==> src/rtl/frame_packer_multi.sv <==
// frame_packer_multi: header-locked frame packer.
// Packs DIN_WIDTH input words into tagged 36-bit FIFO words.
module frame_packer_multi #(
   parameter int         DIN_WIDTH    = 8,
   parameter int         FIFO_WIDTH   = 36,
   parameter int         FRAME_WIDTH  = 48,
   parameter logic [7:0] FRAME_HEADER = 8'hBC,
   parameter int         NFRAMES_AUTO = 100,
   parameter int         NFRAMES_TRIG = 1,
   parameter int         MISS_MAX     = 2,
   parameter int         CNT_WIDTH    = 16
) (
   input  logic                  clk,
   input  logic                  rst_n,
   input  logic                  start,
   input  logic                  trigger,
   input  logic                  stop,
   input  logic [DIN_WIDTH-1:0]  din,
   input  logic                  evt_trig,
   input  logic                  fifo_full,
   output logic                  fifo_wr_en,
   output logic [FIFO_WIDTH-1:0] data_out,
   output logic                  locked,
   output logic                  busy,
   output logic [7:0]            drop_cnt
);

   localparam int PACK   = 32 / DIN_WIDTH;
   localparam int NWORDS = FRAME_WIDTH / PACK;
   localparam bit B2B_OK = (NWORDS + 2) <= FRAME_WIDTH;
   localparam int PW     = (FRAME_WIDTH > 1) ? $clog2(FRAME_WIDTH) : 1;
   localparam int MW     = $clog2(MISS_MAX + 1);

   typedef enum logic [1:0] {SEEK, LOCKED, CAPTURE, TRAILER} state_t;

   state_t               state, state_nx;
   logic [PW-1:0]        pos, pos_nx, pos_inc;
   logic [MW-1:0]        miss_cnt, miss_nx, miss_inc, miss_chk;
   logic [CNT_WIDTH-1:0] frames_left, fl_dec, seq;
   logic [31:0]          evt_cnt, evt_snap, pack, shifted;
   logic                 evt_q, evt_pend, ovf;
   logic                 hdr, slot, pos_last, word_due, lose, fl_live;
   logic                 go_cap, b2b, drop_now, abort;
   logic                 wr_evt, wr_data, wr_trl, wr_nx;
   logic [7:0]           drop_inc;
   logic [FIFO_WIDTH-1:0] dout_nx;

   assign hdr      = din[7:0] == FRAME_HEADER;
   assign slot     = pos == '0;
   assign pos_last = pos == PW'(FRAME_WIDTH - 1);
   assign pos_inc  = pos_last ? '0 : pos + 1'b1;
   assign word_due = (int'(pos) % PACK) == (PACK - 1);
   assign shifted  = (pack << DIN_WIDTH) | 32'(din);
   assign miss_inc = (miss_cnt == MW'(MISS_MAX)) ? miss_cnt
                                                 : miss_cnt + 1'b1;
   assign miss_chk = slot ? (hdr ? '0 : miss_inc) : miss_cnt;
   assign lose     = miss_chk >= MW'(MISS_MAX);
   assign fl_live  = frames_left != '0;
   assign fl_dec   = fl_live ? frames_left - 1'b1 : '0;
   assign drop_inc = (drop_cnt == 8'hFF) ? drop_cnt : drop_cnt + 1'b1;

   assign locked = state != SEEK;
   assign busy   = fl_live || state == CAPTURE || state == TRAILER;

   // State and datapath registers
   always_ff @(posedge clk or negedge rst_n) begin
      if (!rst_n) begin
         state       <= SEEK;
         pos         <= '0;
         miss_cnt    <= '0;
         frames_left <= '0;
         seq         <= '0;
         drop_cnt    <= '0;
         evt_q       <= 1'b0;
         evt_cnt     <= '0;
         evt_snap    <= '0;
         evt_pend    <= 1'b0;
         pack        <= '0;
         ovf         <= 1'b0;
         fifo_wr_en  <= 1'b0;
         data_out    <= '0;
      end else begin
         state      <= state_nx;
         pos        <= pos_nx;
         miss_cnt   <= miss_nx;
         fifo_wr_en <= wr_nx;
         data_out   <= dout_nx;
         evt_q      <= evt_trig;
         if (evt_trig && !evt_q)
            evt_cnt <= evt_cnt + 32'd1;
         if (go_cap)
            pack <= 32'(din);
         else if (state == CAPTURE)
            pack <= shifted;
         if (b2b) begin
            evt_pend <= 1'b1;
            evt_snap <= evt_cnt;
         end else if (wr_evt || state_nx == TRAILER) begin
            evt_pend <= 1'b0;
         end
         if (abort)
            ovf <= 1'b1;
         else if (wr_trl)
            ovf <= 1'b0;
         if (start)
            frames_left <= CNT_WIDTH'(NFRAMES_AUTO);
         else if (trigger)
            frames_left <= CNT_WIDTH'(NFRAMES_TRIG);
         else if (stop)
            frames_left <= '0;
         else if (wr_trl)
            frames_left <= fl_dec;
         if (start || trigger)
            seq <= '0;
         else if (wr_trl)
            seq <= seq + 1'b1;
         if (start || trigger)
            drop_cnt <= '0;
         else if (drop_now)
            drop_cnt <= drop_inc;
      end
   end

   // Next state, lock tracking and write decisions
   always_comb begin
      state_nx = state;
      pos_nx   = pos_inc;
      miss_nx  = miss_chk;
      go_cap   = 1'b0;
      b2b      = 1'b0;
      drop_now = 1'b0;
      abort    = 1'b0;
      wr_evt   = 1'b0;
      wr_data  = 1'b0;
      wr_trl   = 1'b0;
      unique case (state)
         SEEK: begin
            pos_nx  = '0;
            miss_nx = '0;
            if (hdr) begin
               pos_nx   = PW'(1);
               state_nx = LOCKED;
            end
         end
         LOCKED: begin
            if (slot && hdr && fl_live) begin
               if (fifo_full) begin
                  drop_now = 1'b1;
               end else begin
                  go_cap   = 1'b1;
                  wr_evt   = 1'b1;
                  state_nx = CAPTURE;
               end
            end else if (lose) begin
               state_nx = SEEK;
            end
         end
         CAPTURE: begin
            if (evt_pend || word_due) begin
               if (fifo_full) begin
                  abort    = 1'b1;
                  state_nx = TRAILER;
               end else if (word_due) begin
                  wr_data = 1'b1;
                  if (pos_last)
                     state_nx = TRAILER;
               end else begin
                  wr_evt = 1'b1;
               end
            end
         end
         TRAILER: begin
            if (!fifo_full) begin
               wr_trl   = 1'b1;
               state_nx = lose ? SEEK : LOCKED;
               if (slot && hdr && fl_dec != '0) begin
                  if (B2B_OK) begin
                     go_cap   = 1'b1;
                     b2b      = 1'b1;
                     state_nx = CAPTURE;
                  end else begin
                     drop_now = 1'b1;
                  end
               end
            end else if (slot && fl_live) begin
               drop_now = 1'b1;
            end
         end
         default: state_nx = SEEK;
      endcase
   end

   // Tagged output word selection
   always_comb begin
      wr_nx   = 1'b0;
      dout_nx = data_out;
      unique case (1'b1)
         wr_evt: begin
            wr_nx   = 1'b1;
            dout_nx = {4'h1, evt_pend ? evt_snap : evt_cnt};
         end
         wr_data: begin
            wr_nx   = 1'b1;
            dout_nx = {4'h0, shifted};
         end
         wr_trl: begin
            wr_nx   = 1'b1;
            dout_nx = {4'h2, 16'(seq), drop_cnt, 7'b0, ovf};
         end
         default: ;
      endcase
   end

endmodule

==> config.mk <==
export PLATFORM = asap7
export DESIGN_NAME = frame_packer_multi
export DESIGN_NICKNAME = d
export VERILOG_FILES = /design/src/rtl/frame_packer_multi.sv
export SDC_FILE = /design/constraint.sdc
export NUM_CORES = 1
export LEC_CHECK = 0
export ABC_AREA = 1
export BUFFER_PORTS_ARGS = -buffer_cell BUFx3_ASAP7_75t_R
export CAP_MARGIN = 20
export CORE_MARGIN = 2.5
export CORE_UTILIZATION = 38
export CORNER = BC
export CTS_CLUSTER_SIZE = 10
export DETAILED_ROUTE_END_ITERATION = 10
export SYNTH_ARGS = -nofsm -noshare
export SYNTH_HDL_FRONTEND = slang
export SYNTH_SLANG_ARGS = --single-unit
==> constraint.sdc <==
# times in ps, capacitances in fF
create_clock -name clk -period 340 [get_ports clk]
set_input_delay 34 -clock clk [delete_from_list [all_inputs] [get_ports clk]]
set_output_delay 34 -clock clk [all_outputs]
set_load 5 [all_outputs]
==> asap7_excerpts/config.mk <==
# Some lines of asap7/config.mk
# The design's config.mk overrides what is set with ?=.
export DONT_USE_CELLS          = *x1p*_ASAP7* *xp*_ASAP7*
export DONT_USE_CELLS          += SDF* ICG*
export MIN_ROUTING_LAYER       ?= M2
export MIN_CLK_ROUTING_LAYER   ?= M4
export MAX_ROUTING_LAYER       ?= M7
==> asap7_excerpts/tech.lef <==
# Some lines of asap7/lef/asap7_tech_1x_201209.lef
LAYER M1
  TYPE ROUTING ;
  DIRECTION VERTICAL ;
  PITCH 0.036 ;
  WIDTH 0.018 ;
END M1
LAYER M2
  TYPE ROUTING ;
  DIRECTION HORIZONTAL ;
  WIDTH 0.018 ;
  PITCH 0.045 0.036 ;
END M2
LAYER M3
  TYPE ROUTING ;
  DIRECTION VERTICAL ;
  PITCH 0.036 ;
  WIDTH 0.018 ;
END M3
LAYER M4
  TYPE ROUTING ;
  DIRECTION HORIZONTAL ;
  PITCH 0.048 ;
  WIDTH 0.024 ;
END M4
LAYER M5
  TYPE ROUTING ;
  DIRECTION VERTICAL ;
  PITCH 0.048 ;
  WIDTH 0.024 ;
END M5
LAYER M6
  TYPE ROUTING ;
  DIRECTION HORIZONTAL ;
  PITCH 0.064 ;
  WIDTH 0.032 ;
END M6
LAYER M7
  TYPE ROUTING ;
  DIRECTION VERTICAL ;
  PITCH 0.064 ;
  WIDTH 0.032 ;
  TYPE ROUTING ;
  DIRECTION VERTICAL ;
END M7
# Some lines of asap7/lef/asap7sc7p5t_28_R_1x_220121a.lef
SITE asap7sc7p5t
  CLASS CORE ;
  SIZE 0.054 BY 0.270 ;
END asap7sc7p5t
==> asap7_excerpts/setRC.tcl <==
# Some lines of asap7/setRC.tcl
# Resistance in kohm and capacitance in fF, per um of wire. Final timing uses extracted values instead.
set_layer_rc -layer M2 -resistance 4.62311E-02 -capacitance 1.84542E-01
set_layer_rc -layer M3 -resistance 3.63251E-02 -capacitance 1.53955E-01
set_layer_rc -layer M4 -resistance 2.03083E-02 -capacitance 1.89434E-01
set_layer_rc -layer M5 -resistance 1.93005E-02 -capacitance 1.71593E-01
set_layer_rc -layer M6 -resistance 1.18619E-02 -capacitance 1.76146E-01
set_layer_rc -layer M7 -resistance 1.25311E-02 -capacitance 1.47030E-01
set_wire_rc -signal -resistance 3.23151E-02 -capacitance 1.73323E-01
set_wire_rc -clock -resistance 5.13971E-02 -capacitance 1.44549E-01
==> asap7_excerpts/cells.lib <==
/* An excerpt, not the whole library; the values are those that the flow read. Cells: for some kinds
   of gate, the type with the most instances after synthesis (run 1). It also covers part of the
   worst setup path after synthesis (run 1). Some of that path's arcs have their delay table, in
   full. Units and nominal conditions, the same in each file, are given once. Everything else is
   left out. */
/* asap7/lib/NLDM/asap7sc7p5t_INVBUF_RVT_FF_nldm_220122.lib.gz */
library (asap7sc7p5t_INVBUF_RVT_FF_nldm_211120) {
  delay_model : table_lookup;
  capacitive_load_unit (1,ff);
  leakage_power_unit : "1pW";
  time_unit : "1ps";
  voltage_unit : "1V";
  nom_temperature : 0;
  nom_voltage : 0.77;
  operating_conditions (PVT_0P77V_0C) {
    process : 1;
    temperature : 0;
    voltage : 0.77;
  }
  cell (INVx1_ASAP7_75t_R) {
    area : 0.04374;
    leakage_power () {
      value : 32.6162;
    }
    pin (Y) {
      direction : output;
      function : "!A";
    }
    pin (A) {
      direction : input;
      capacitance : 0.683716;
    }
  }
}
/* asap7/lib/NLDM/asap7sc7p5t_SIMPLE_RVT_FF_nldm_211120.lib.gz */
library (asap7sc7p5t_SIMPLE_RVT_FF_nldm_250407) {
  lu_table_template (delay_template_7x7) {
    variable_1 : input_net_transition;
    variable_2 : total_output_net_capacitance;
  }
  cell (NAND2x2_ASAP7_75t_R) {
    area : 0.1458;
    pin (Y) {
      direction : output;
      function : "(!A) + (!B)";
      timing () {
        related_pin : "B";
        timing_sense : negative_unate;
        timing_type : combinational;
        cell_rise (delay_template_7x7) {
          index_1 ("5, 10, 20, 40, 80, 160, 320");
          index_2 ("1.44, 2.88, 5.76, 11.52, 23.04, 46.08, 92.16");
          values ( \
            "6.34255, 8.44249, 12.4331, 20.1678, 35.4578, 65.9191, 126.773", \
            "7.92297, 10.0419, 14.0515, 21.8378, 37.182, 67.673, 128.519", \
            "10.1703, 12.9648, 17.418, 25.23, 40.6147, 71.1516, 132.055", \
            "13.4707, 17.103, 22.9483, 32.1045, 47.5638, 78.1597, 139.102", \
            "18.4065, 23.1983, 30.8732, 42.9056, 61.3501, 92.3147, 153.208", \
            "26.0384, 32.2279, 42.4121, 58.3301, 82.613, 119.963, 181.664", \
            "38.362, 46.5426, 59.8287, 80.7345, 113.105, 162.384, 237.035" \
          );
        }
      }
    }
    pin (A) {
      direction : input;
      capacitance : 2.09909;
    }
    pin (B) {
      direction : input;
      capacitance : 2.22176;
    }
  }
  cell (NOR2x1_ASAP7_75t_R) {
    area : 0.08748;
    cell_leakage_power : 45.8729;
    leakage_power () {
      value : 45.8729;
    }
    pin (Y) {
      direction : output;
      function : "(!A * !B)";
    }
    pin (A) {
      direction : input;
      capacitance : 1.08944;
    }
    pin (B) {
      direction : input;
      capacitance : 1.10419;
    }
  }
  cell (NOR2x2_ASAP7_75t_R) {
    area : 0.1458;
    pin (Y) {
      direction : output;
      function : "(!A * !B)";
      timing () {
        related_pin : "B";
        timing_sense : negative_unate;
        timing_type : combinational;
        cell_rise (delay_template_7x7) {
          index_1 ("5, 10, 20, 40, 80, 160, 320");
          index_2 ("1.44, 2.88, 5.76, 11.52, 23.04, 46.08, 92.16");
          values ( \
            "6.09016, 8.06951, 11.8775, 19.3542, 34.1921, 63.8194, 123.039", \
            "7.48035, 9.57951, 13.4041, 20.9057, 35.7729, 65.4195, 124.63", \
            "9.25752, 12.0381, 16.54, 24.08, 38.9748, 68.6449, 127.871", \
            "11.6423, 15.2468, 21.14, 30.3126, 45.4381, 75.0007, 134.34", \
            "14.76, 19.5049, 27.2185, 39.2934, 57.8292, 88.1072, 147.358", \
            "18.9692, 25.131, 35.1373, 51.0353, 75.4672, 112.901, 173.518", \
            "24.5708, 32.5985, 45.5831, 66.4232, 98.5469, 147.987, 223.113" \
          );
        }
      }
    }
    pin (A) {
      direction : input;
      capacitance : 2.10831;
    }
    pin (B) {
      direction : input;
      capacitance : 2.22658;
    }
  }
}
/* asap7/lib/NLDM/asap7sc7p5t_SEQ_RVT_FF_nldm_220123.lib */
library (asap7sc7p5t_SEQ_RVT_FF_nldm_220123) {
  cell (DFFASRHQNx1_ASAP7_75t_R) {
    area : 0.37908;
    leakage_power () {
      value : 190.671;
    }
    pin (QN) {
      direction : output;
      function : "IQN";
    }
    pin (CLK) {
      direction : input;
      capacitance : 0.503152;
    }
    pin (D) {
      direction : input;
      capacitance : 0.623429;
    }
    pin (RESETN) {
      direction : input;
      capacitance : 0.802909;
    }
    pin (SETN) {
      direction : input;
      capacitance : 1.16446;
    }
    ff (IQN,IQNN) {
      clear : "!SETN";
      clocked_on : "CLK";
      next_state : "!D";
      preset : "!RESETN";
    }
  }
}
Cells and area after synthesis (run 1), for the excerpt's cell types

Instances and area:

| library cell                  | count | area of all instances (µm²) |
|---|---|---|
| DFFASRHQNx1                   | 176   | 66.718 |
| INVx1                         | 174   | 7.611 |
| NOR2x1                        | 153   | 13.384 |
| NOR2x2                        | 10    | 1.458 |
| NAND2x2                       | 7     | 1.021 |
| types not in the excerpt (33) | 598   | 59.807 |
| total                         | 1,118 | 149.999 |

Worst setup path after synthesis (run 1), arc by arc

OpenSTA, ideal clock, no wires.

Path type: reg-to-reg
Clock arrival at the launching flip-flop: 0.0 ps

Arc by arc:

| library cell | timing arc | transitions  | input slew (ps) | output load (fF) | arc delay (ps) |
|---|---|---|---|---|---|
| DFFASRHQNx1  | CLK -> QN  | rise -> fall | 0.0             | 5.72             | 54.7 |
| NAND2x2      | B -> Y     | fall -> rise | 40.3            | 5.50             | 22.5 |
| NOR2x2       | A -> Y     | rise -> fall | 26.6            | 5.35             | 17.9 |
| NAND2x2      | A -> Y     | fall -> rise | 21.4            | 6.22             | 19.8 |
| NOR2x2       | A -> Y     | rise -> fall | 25.9            | 13.15            | 27.5 |
| AOI21x1      | B -> Y     | fall -> rise | 39.4            | 2.86             | 22.9 |
| INVx2        | A -> Y     | rise -> fall | 28.9            | 1.05             | 6.9 |
| NAND2x1      | A -> Y     | fall -> rise | 8.5             | 2.16             | 12.9 |
| NOR2x1       | B -> Y     | rise -> fall | 18.2            | 1.08             | 9.7 |
| NAND2x1      | B -> Y     | fall -> rise | 11.4            | 1.08             | 9.2 |
| OAI21x1      | A2 -> Y    | rise -> fall | 13.2            | 3.30             | 13.0 |
| NOR2x2       | B -> Y     | fall -> rise | 20.4            | 2.23             | 10.8 |
| NOR2x2       | B -> Y     | rise -> fall | 15.5            | 11.27            | 21.0 |
| NAND2x2      | B -> Y     | fall -> rise | 35.2            | 8.11             | 25.2 |
| BUFx12f      | A -> Y     | rise -> rise | 32.5            | 15.36            | 20.9 |
| NOR2x2       | B -> Y     | rise -> fall | 13.3            | 2.22             | 9.0 |
| NOR2x2       | B -> Y     | fall -> rise | 14.4            | 0.62             | 6.9 |

Data arrival time: 310.8 ps
Data required time: 325.2 ps
Path slack: 14.4 ps

==> results of run 1 <==
-- worst register-to-register path, stage delays in order, from the launching register on --
cell and delay, ps:
DFFASRHQNx1 49, NAND2x2 21, NOR2x2 20, NAND2x2 22, NOR2x2 24, INVx4 23
OAI21x1 20, NAND2x1 14, NOR2x1 11, NAND2x1 10, OAI21x1 13, NOR2x2 11
NOR2x2 11, NAND2x2 10, BUFx6f 26, NOR2x1 24, NOR2x1 8
-- cell families (layout without fill, tap and decap cells) --
logic type / count (synthesis) / after routing / synth area share, %
buffers and inverters: 227 / 332 / 7.990
AOI/OAI and AO/OA: 271 / 271 / 18.95
xor gates and xnor gates: 30 / 30 / 3.208
DFF: 176 / 176 / 44.48
other: 2 / 178 / 0.05832
and+or+nand+nor: 412 / 412 / 25.31
-- report_power, final --
part / total (mW) / internal [mW] / switching, mW / leakage (nW)
clock: 0.677 / 0.376 / 0.301 / 4.63
sequential: 0.810 / 0.702 / 0.108 / 19.2
combinational: 0.615 / 0.265 / 0.350 / 70.9
-- flip-flops by register name (all words and copies together), names as in the netlist, 2 cells and up --
| signal | count |
|---|---|
| pack | 24 |
| drop_cnt | 8 |
| data_out | 34 |
| frames_left | 16 |
| evt_cnt | 32 |
| state | 2 |
| seq | 16 |
| miss_cnt | 2 |
| pos | 6 |
| evt_snap | 32 |
-- cell type report --
cell class	count	area share (%)
multi-input cells	713	41.02
flip-flops and latches	176	38.44
repair buffers	125	6.233
tie cells	178	4.486
inverters	176	4.469
clock buffers	24	2.596
well taps	144	2.419
clock inverters	7	0.3360
-- through the flow --
step,cell area (um^2),hold WS [ps],worst slack [ps]
3_3_place_gp,165.7,35.24,15.83
2_1_floorplan,157.7,17.10,14.35
6_report,173.6,4.024,7.588
5_1_grt,173.6,1.033,-1.656
4_1_cts,173.0,0.6788,6.799
3_5_place_dp,165.7,35.23,11.96
-- cell usage after synthesis (all sizes together), types with 4 or more instances --
cell type,count
INV,176
BUF,51
OR2,5
OAI22,4
OA211,11
OR4,6
AND3,40
NOR2,163
AO32,14
AOI21,25
AND2,42
NAND3,6
DFFASRHQN,176
XOR2,28
NAND2,137
OAI21,54
OA21,25
AO221,9
AO21,122
-- path summary, 6_finish.rpt --
check,start,endpoint,slack [ps],cells after the start
max,frames_left[1]$_DFFE_PN0P_,pack[3]$_DFFE_PN0P_,8,16
min,trigger,frames_left[0]$_DFFE_PN0P_,4,4
max reg2reg,frames_left[1]$_DFFE_PN0P_,pack[3]$_DFFE_PN0P_,8,16
min reg2reg,pack[18]$_DFFE_PN0P_,pack[18]$_DFFE_PN0P_,39,1
max in group asynchronous,rst_n,evt_cnt[31]$_DFFE_PN0P_,231,4
min in group asynchronous,rst_n,data_out[5]$_DFFE_PN0P_,6,3
-- routing by layer --
layer  vias to the layer above  wire (um)  track usage, %  part of all wire (%)
M1                        3921          -               -                     -
M2                        5905       1371           15.88                    42
M7                           -          0               0                     0
M3                         512       1500           11.99                    46
M6                           0          0               0                     0
M4                          59        286           1.609                   8.8
M5                           0         82           1.725                   2.5
-- cell usage in the layout, fill, tap and decap left out, drive strengths merged, types with 4 or more instances in the layout --
cell type  Yosys  routed
AND2          42      42
TIEHI          1     176
DFFASRHQN    176     176
NAND3          6       6
BUF           51     149
OAI22          4       4
OA21          25      25
AO21         122     122
AO221          9       9
XOR2          28      28
OAI21         54      54
AND3          40      40
OR4            6       6
INV          176     183
AO32          14      14
OR2            5       5
NOR2         163     163
NAND2        137     137
AOI21         25      25
OA211         11      11
-- what timing repair did --
item	4_1_cts	5_1_grt
setup buffers	0	5
hold buffers	30	1
gates resized for setup	0	1
setup endpoints to repair	0	22
hold endpoints to repair	44	1
==> results.ini, run 1 <==
[critical_path]
worstSetupPathType=flop to flop
arrival_ps=384
cp_num_buf_inv=2
cp_max_fo=24
cp_common_cell=NOR2x2
worstSetupEndpointType=flop
crit_required_ps=391
crit_slowest_cell=DFFASRHQNx1
worstPathCellList=NAND2x2, NOR2x2, NAND2x2, NOR2x2, INVx4, OAI21x1, NAND2x1, NOR2x1, NAND2x1, OAI21x1, NOR2x2, NOR2x2, NAND2x2, BUFx6f, NOR2x1, NOR2x1
critical-path-top-delay-family=simple AND/OR/NAND/NOR gates
cp-start-kind=flop
cpPeakStageDelay_ps=49

[yosys]
synth_top_area_cell=DFFASRHQNx1
synth_top_area_share_pct=44.48
syn_inst=1118
yosysWarnings=1
ys_seq_elements=176
ys_seq_area_share_pct=44.48
syn_avg_cell_area_um2=0.1342
syn_area_um2=150.0
synth_cell_type_count=38
synthArstFlopShare_pct=100.0
yosys-top-cells-area=DFFASRHQNx1, NOR2x1, NAND2x1
synthFlopType=DFFASRHQNx1

[hold_path]
hold_path_class=input pin to flop

[sta]
setup_viol=0
tns_ps=0
rsz0062_at_grt=yes
final-max-slew-violation-count=0
finalHoldViolCount=0
max_freq_ghz=3.008
tightest_slew_ps=178.9
slew_headroom_pct=44.09
layout_min_cycle_time_ps=332.4
fin_crit_sh_pct=97.77
fin_skew_ps=5.599

[routing]
drt_iter0_drc=269
antenna_left=0
dr.pass1.iters=4
wl_per_cell_um=2.101
drt_wl_total_um=3242
post-route-drc-count=0
vias=10397
vias_per_cell=6.738

[clocking]
clkSinkCount=176
cts_max_path_buffers=2
clk_pin_slew_ps=14
cts_buffers=17
clk_latency_ps=66
root_buffer=BUFx4
cts_tree=done
h-tree-depth=4

[global_routing]
grt_overflow=0
grt_pass1_vias=9266
grt_pass1_wl_um=5029
grt_use_total_pct=6.382
grt_max_degree=58

[floorplan]
initial_utilization_pct=38.93
coreArea_um2=385.3
io_pins=62
die_w_um=24.87
std_cell_rows=72
dieArea_um2=618.4
die_height_um=24.87

[finish]
final_util_pct=45.05
diodes=0
fillers=1999
fin_cells=1543
regArea_um2=66.72
drive_gt1_share_pct=20.59
syn_to_final_growth_pct=15.72
fin_nets=1402
multi_input_area_um2=71.21

[power_and_ir_drop]
ir_drop_mv=4.009
power.total_mw=2.102
p_leak_nw=94.79
power.density_mw_per_mm2=12110

[placement]
place_congestion=0.5692
port_buffers=59
dp_hpwl_um=2412
placed_cells=1476

[outcome]
status=finished, final reports clean

[run]
maxCapViolCount=0

(Power assumes the default switching activity.)
==> run 2: changes to the inputs <==
--- a/config.mk
+++ b/config.mk
@@ -8,11 +8,14 @@
 export ABC_AREA = 1
 export BUFFER_PORTS_ARGS = -buffer_cell BUFx3_ASAP7_75t_R
 export CAP_MARGIN = 20
+export CELL_PAD_IN_SITES_DETAIL_PLACEMENT = 1
+export CELL_PAD_IN_SITES_GLOBAL_PLACEMENT = 2
 export CORE_MARGIN = 2.5
 export CORE_UTILIZATION = 38
 export CORNER = BC
 export CTS_CLUSTER_SIZE = 10
 export DETAILED_ROUTE_END_ITERATION = 10
+export PLACE_DENSITY_LB_ADDON = 0.1
 export SYNTH_ARGS = -nofsm -noshare
 export SYNTH_HDL_FRONTEND = slang
 export SYNTH_SLANG_ARGS = --single-unit
==> run 2 against run 1 <==
Compared with the run above:
- sequential cell count unchanged
- sequential share of layout area is 0.37 points lower
- wire length up 9.7%
- critical path depth unchanged
- combinational power is 1% higher
- critical path type unchanged
==> results.ini, run 2 (synthesis results as in run 1) <==
[outcome]
status=finished, final reports clean

[clocking]
cts_max_path_buffers=2
cts_buffers=17
clk_latency_ps=66
h-tree-depth=4
root_buffer=BUFx4
clkSinkCount=176
clk_pin_slew_ps=13
cts_tree=done

[power_and_ir_drop]
p_int_mw=1.362
power.total_mw=2.128
p_clk_share_pct=32.6
comb_power_share_pct=29.3
ir_drop_mv=3.781
power.density_mw_per_mm2=12140
p_sw_share_pct=35.99
p_sw_mw=0.7657
p_leak_nw=96.89
p_seq_share_pct=38.0

[global_routing]
grt_overflow=0
grt_pass1_wl_um=5482
grt_use_total_pct=7.001
grt_max_degree=50
grt_pass1_vias=9600

[critical_path]
cpPeakStageDelay_ps=50
cp_num_buf_inv=1
crit_required_ps=389
worstSetupEndpointType=flop
cp_common_cell=NOR2x2
worstSetupPathType=flop to flop
critical-path-top-delay-family=simple AND/OR/NAND/NOR gates
worstPathCellList=NAND2x1, NOR2x1, NAND2x2, NOR2x1, NAND2x2, OAI21x1, NAND2x1, NOR2x1, NAND2x1, OAI21x1, NOR2x2, NOR2x2, NAND2x2, BUFx6f, NOR2x2, NOR2x2
arrival_ps=373
ff2ff_path_depth=16
path_depth=16
crit_slowest_cell=DFFASRHQNx1
cp-start-kind=flop
cp_max_fo=9

[sta]
slew_headroom_pct=50.74
max_freq_ghz=3.084
final-max-slew-violation-count=0
fin_ws_ps=15.71
fin_crit_sh_pct=95.38
tightest_slew_ps=157.6
rsz0062_at_grt=no
tns_ps=0
finalHoldViolCount=0
layout_min_cycle_time_ps=324.3
setup_viol=0
fin_skew_ps=5.099

[routing]
drt_iter0_drc=194
antenna_left=0
drt_wl_total_um=3556
vias_per_cell=6.726
wl_per_cell_um=2.279
post-route-drc-count=0
dr.pass1.iters=4
vias=10492

[floorplan]
dieArea_um2=618.4
initial_utilization_pct=38.93
die_height_um=24.87
io_pins=62
std_cell_rows=72
coreArea_um2=385.3
die_w_um=24.87

[finish]
drive_gt1_share_pct=21.54
diodes=0
largest-register=data_out
syn_to_final_growth_pct=16.85
largest_reg_flops=34
fin_nets=1419
mostFrequentLayoutCells=DFFASRHQNx1, TIEHIx1, INVx1
top_regs=data_out (34), evt_cnt (32), evt_snap (32)

[placement]
port_buffers=59
place_ws_ps=10.82
place_congestion=0.5448
dp_hpwl_um=2628

[hold_path]
whs_path_depth=5
hold_path_class=input pin to flop

[run]
maxCapViolCount=0

run 2: tightest hold or removal path: stages:
cell and delay (ps):
BUFx3 13, NOR2x1 8, NAND2x1 7, AOI21x1 11, INVx1 7
run 2: per-layer routing:
layer / global-route usage (%) / routed length (um) / part of all wire [%]
M2: 17.88 / 1623 / 46
M3: 13.11 / 1647 / 46
M4: 1.485 / 210 / 5.9
M5: 1.725 / 75 / 2.1
M6: 0 / 0 / 0
M7: 0 / 0 / 0
run 2: final timing paths:
path	from	endpoint	slack (ps)
min in group asynchronous	rst_n	state[1]$_DFF_PN0_	15
max reg2reg	frames_left[6]$_DFFE_PN0P_	pack[5]$_DFFE_PN0P_	16
max in group asynchronous	rst_n	frames_left[9]$_DFFE_PN0P_	234
min	fifo_full	state[1]$_DFF_PN0_	6
max	frames_left[6]$_DFFE_PN0P_	pack[5]$_DFFE_PN0P_	16
min reg2reg	pack[20]$_DFFE_PN0P_	pack[20]$_DFFE_PN0P_	38
run 2: through the flow:
stage	std cells	utilization (%)	instance area (um^2)	hold WS, ps
after floorplan	1294	-	157.7	17.10
after global placement	1481	43.12	166.1	35.00
after detailed placement	1481	43.12	166.1	35.05
after CTS	1543	45.06	173.6	0.3675
after global routing	1560	45.50	175.3	2.980
final	1560	45.50	175.3	5.847
run 2: cell type report:
type,count,area [um^2]
multi-input cells,713,71.21
inverters,176,7.757
clock buffers,25,4.695
fillers,2577,210.0
tie cells,178,7.786
flip-flops and latches,176,66.72
well taps,144,4.199
clock inverters,6,0.5103
repair buffers,142,12.41
run 2: power groups by stage:
stage	sequential (mW)	clock, mW	combinational, mW
final	0.810	0.695	0.623
after global routing	0.818	0.728	0.659
after CTS	0.811	0.708	0.625
after detailed placement	0.825	0	0.615
after global placement	0.824	0	0.613
after floorplan	0.794	0	0.510
run 2: timing repair:
item / 4_1_cts / 5_1_grt
hold buffers: 31 / 1
endpoints found under the setup margin: 0 / 42
endpoints found under the hold margin: 65 / 1
resized for setup: 0 / 2
setup buffers: 0 / 16
==> run 3: changes to the inputs <==
--- a/config.mk
+++ b/config.mk
@@ -10,8 +10,9 @@
 export CAP_MARGIN = 20
 export CELL_PAD_IN_SITES_DETAIL_PLACEMENT = 1
 export CELL_PAD_IN_SITES_GLOBAL_PLACEMENT = 2
+export CORE_ASPECT_RATIO = 0.8
 export CORE_MARGIN = 2.5
-export CORE_UTILIZATION = 38
+export CORE_UTILIZATION = 42
 export CORNER = BC
 export CTS_CLUSTER_SIZE = 10
 export DETAILED_ROUTE_END_ITERATION = 10
==> run 3 against run 2 <==
Compared with the run above:
- wire length is 0.45% lower
- first-iteration DRC count is 52% higher
- die area is 7.5% lower
- critical path type unchanged
- largest cell class unchanged
- highest routed layer unchanged
==> results.ini, run 3 (synthesis results as in run 1) <==
[placement]
postPlaceCellArea_um2=165.2
place_congestion=0.5436
port_buffers=59
dp_hpwl_um=2664
placed_cells=1456

[floorplan]
io_pins=62
dieArea_um2=572.3
std_cell_rows=61
initial_utilization_pct=43.25
coreArea_um2=346.9
die_height_um=21.90
die_w_um=26.13

[critical_path]
cp-start-kind=flop
worstPathCellList=NAND2x1, NOR2x1, NAND2x1, NOR2x1, NAND2x1, BUFx3, NAND2x1, OAI21x1, NOR2x1, NAND2x1, OAI21x1, NOR2x2, NOR2x2, NAND2x2, BUFx3, NOR2x1, NOR2x1
crit_slowest_cell=DFFASRHQNx1
worstSetupPathType=flop to flop
worstSetupEndpointType=flop
crit_required_ps=390
cpPeakStageDelay_ps=48
arrival_ps=379
cp_max_fo=6

[clocking]
cts_tree=done
cts_max_path_buffers=2
root_buffer=BUFx4
clk_latency_ps=67
clk_pin_slew_ps=14
cts_buffers=17
h-tree-depth=4
clkSinkCount=176

[routing]
post-route-drc-count=0
antenna_left=0
route.m3.wl_um=1669
drt_iter0_drc=295
vias=10409
drt_wl_total_um=3540
dr.pass1.iters=4
vias_per_cell=6.848
drt-m2-wl_um=1534
wl_per_cell_um=2.329
dr_wl_m4_um=287

[finish]
drive_gt1_share_pct=20.53
design_area_um2=173.1
fin_nets=1402
top_regs=data_out (34), evt_cnt (32), evt_snap (32)
fin_cells=1520
largest_reg_flops=34
mostFrequentLayoutCells=DFFASRHQNx1, TIEHIx1, INVx1
diodes=0
syn_to_final_growth_pct=15.43
largest-register=data_out

[global_routing]
grt_max_degree=81
grt_pass1_vias=9797
grt_overflow=0
grt_use_total_pct=7.571
grt_pass1_wl_um=5503

[sta]
setup_viol=0
finalHoldViolCount=0
tightest_slew_ps=242.4
layout_min_cycle_time_ps=328.9
final-max-slew-violation-count=0
max_freq_ghz=3.040
slew_headroom_pct=24.24
fin_crit_sh_pct=96.75
fin_skew_ps=6.157

[run]
maxCapViolCount=0

[power_and_ir_drop]
power.density_mw_per_mm2=12190
p_leak_nw=95.07
ir_drop_mv=4.190

[hold_path]
hold_path_class=input pin to asynchronous set/reset pin

[outcome]
status=finished, final reports clean

==> run 3: worst paths after layout <==
| check | cells past startpoint | endpoint | from | slack [ps] |
|---|---|---|---|---|
| setup / recovery | 17 | pack[3]$_DFFE_PN0P_ | frames_left[8]$_DFFE_PN0P_ | 11 |
| hold / removal | 3 | frames_left[4]$_DFFE_PN0P_ | rst_n | 4 |
| setup reg to reg | 17 | pack[3]$_DFFE_PN0P_ | frames_left[8]$_DFFE_PN0P_ | 11 |
| hold reg to reg | 1 | pack[21]$_DFFE_PN0P_ | pack[21]$_DFFE_PN0P_ | 38 |
| max in group asynchronous | 4 | seq[0]$_DFFE_PN0P_ | rst_n | 200 |
| min in group clk | 5 | state[1]$_DFF_PN0_ | fifo_full | 6 |
==> run 3: metal layers <==
layer  track usage (%)  vias up  part of all wire (%)
M6                   0        0                     0
M4               2.369       47                   8.1
M5               1.425        0                   1.4
M2               18.76     6035                    43
M1                   -     3920                     -
M3               14.46      407                    47
M7                   0        -                     0
==> run 3: final cells by class <==
type	instances	area, um^2
multi-input cells	713	71.21
clock inverters	7	0.7873
clock buffers	23	4.491
well taps	122	3.558
repair buffers	125	10.83
tie cells	178	7.786
flip-flops and latches	176	66.72
fillers	2382	173.7
inverters	176	7.757
==> run 3: power by group <==
| group | leakage, nW | internal (mW) | switching [mW] |
|---|---|---|---|
| Sequential | 19.2 | 0.702 | 0.108 |
| Clock | 4.66 | 0.379 | 0.305 |
| Combinational | 71.2 | 0.265 | 0.351 |
==> run 3: worst max-delay path, delay by kind of cell (launching register included) <==
family | cells | cell delay [ps]
AO/OA/AOI/OAI | 2 | 22
buffers and inverters | 2 | 43
flip-flops | 1 | 48
AND/OR/NAND/NOR | 13 | 197
==> run 3: timing repair <==
action / 4_1_cts / 5_1_grt
endpoints found under the setup margin: 0 / 20
setup buffers: 0 / 6
hold buffers: 27 / 1
resized for setup: 0 / 2
hold endpoints to repair: 32 / 7
==> run 3: metrics by stage <==
stage	hold WS, ps	util [%]	power [mW]	setup slack [ps]	TNS [ps]
3_3_place_gp	35.08	47.64	1.432	14.10	0
3_5_place_dp	35.15	47.64	1.438	9.262	0
5_1_grt	1.045	49.92	2.187	-0.05887	-0.05887
2_1_floorplan	17.10	-	1.304	14.35	0
4_1_cts	0.3730	49.73	2.125	4.505	0
6_report	3.802	49.92	2.111	11.06	0
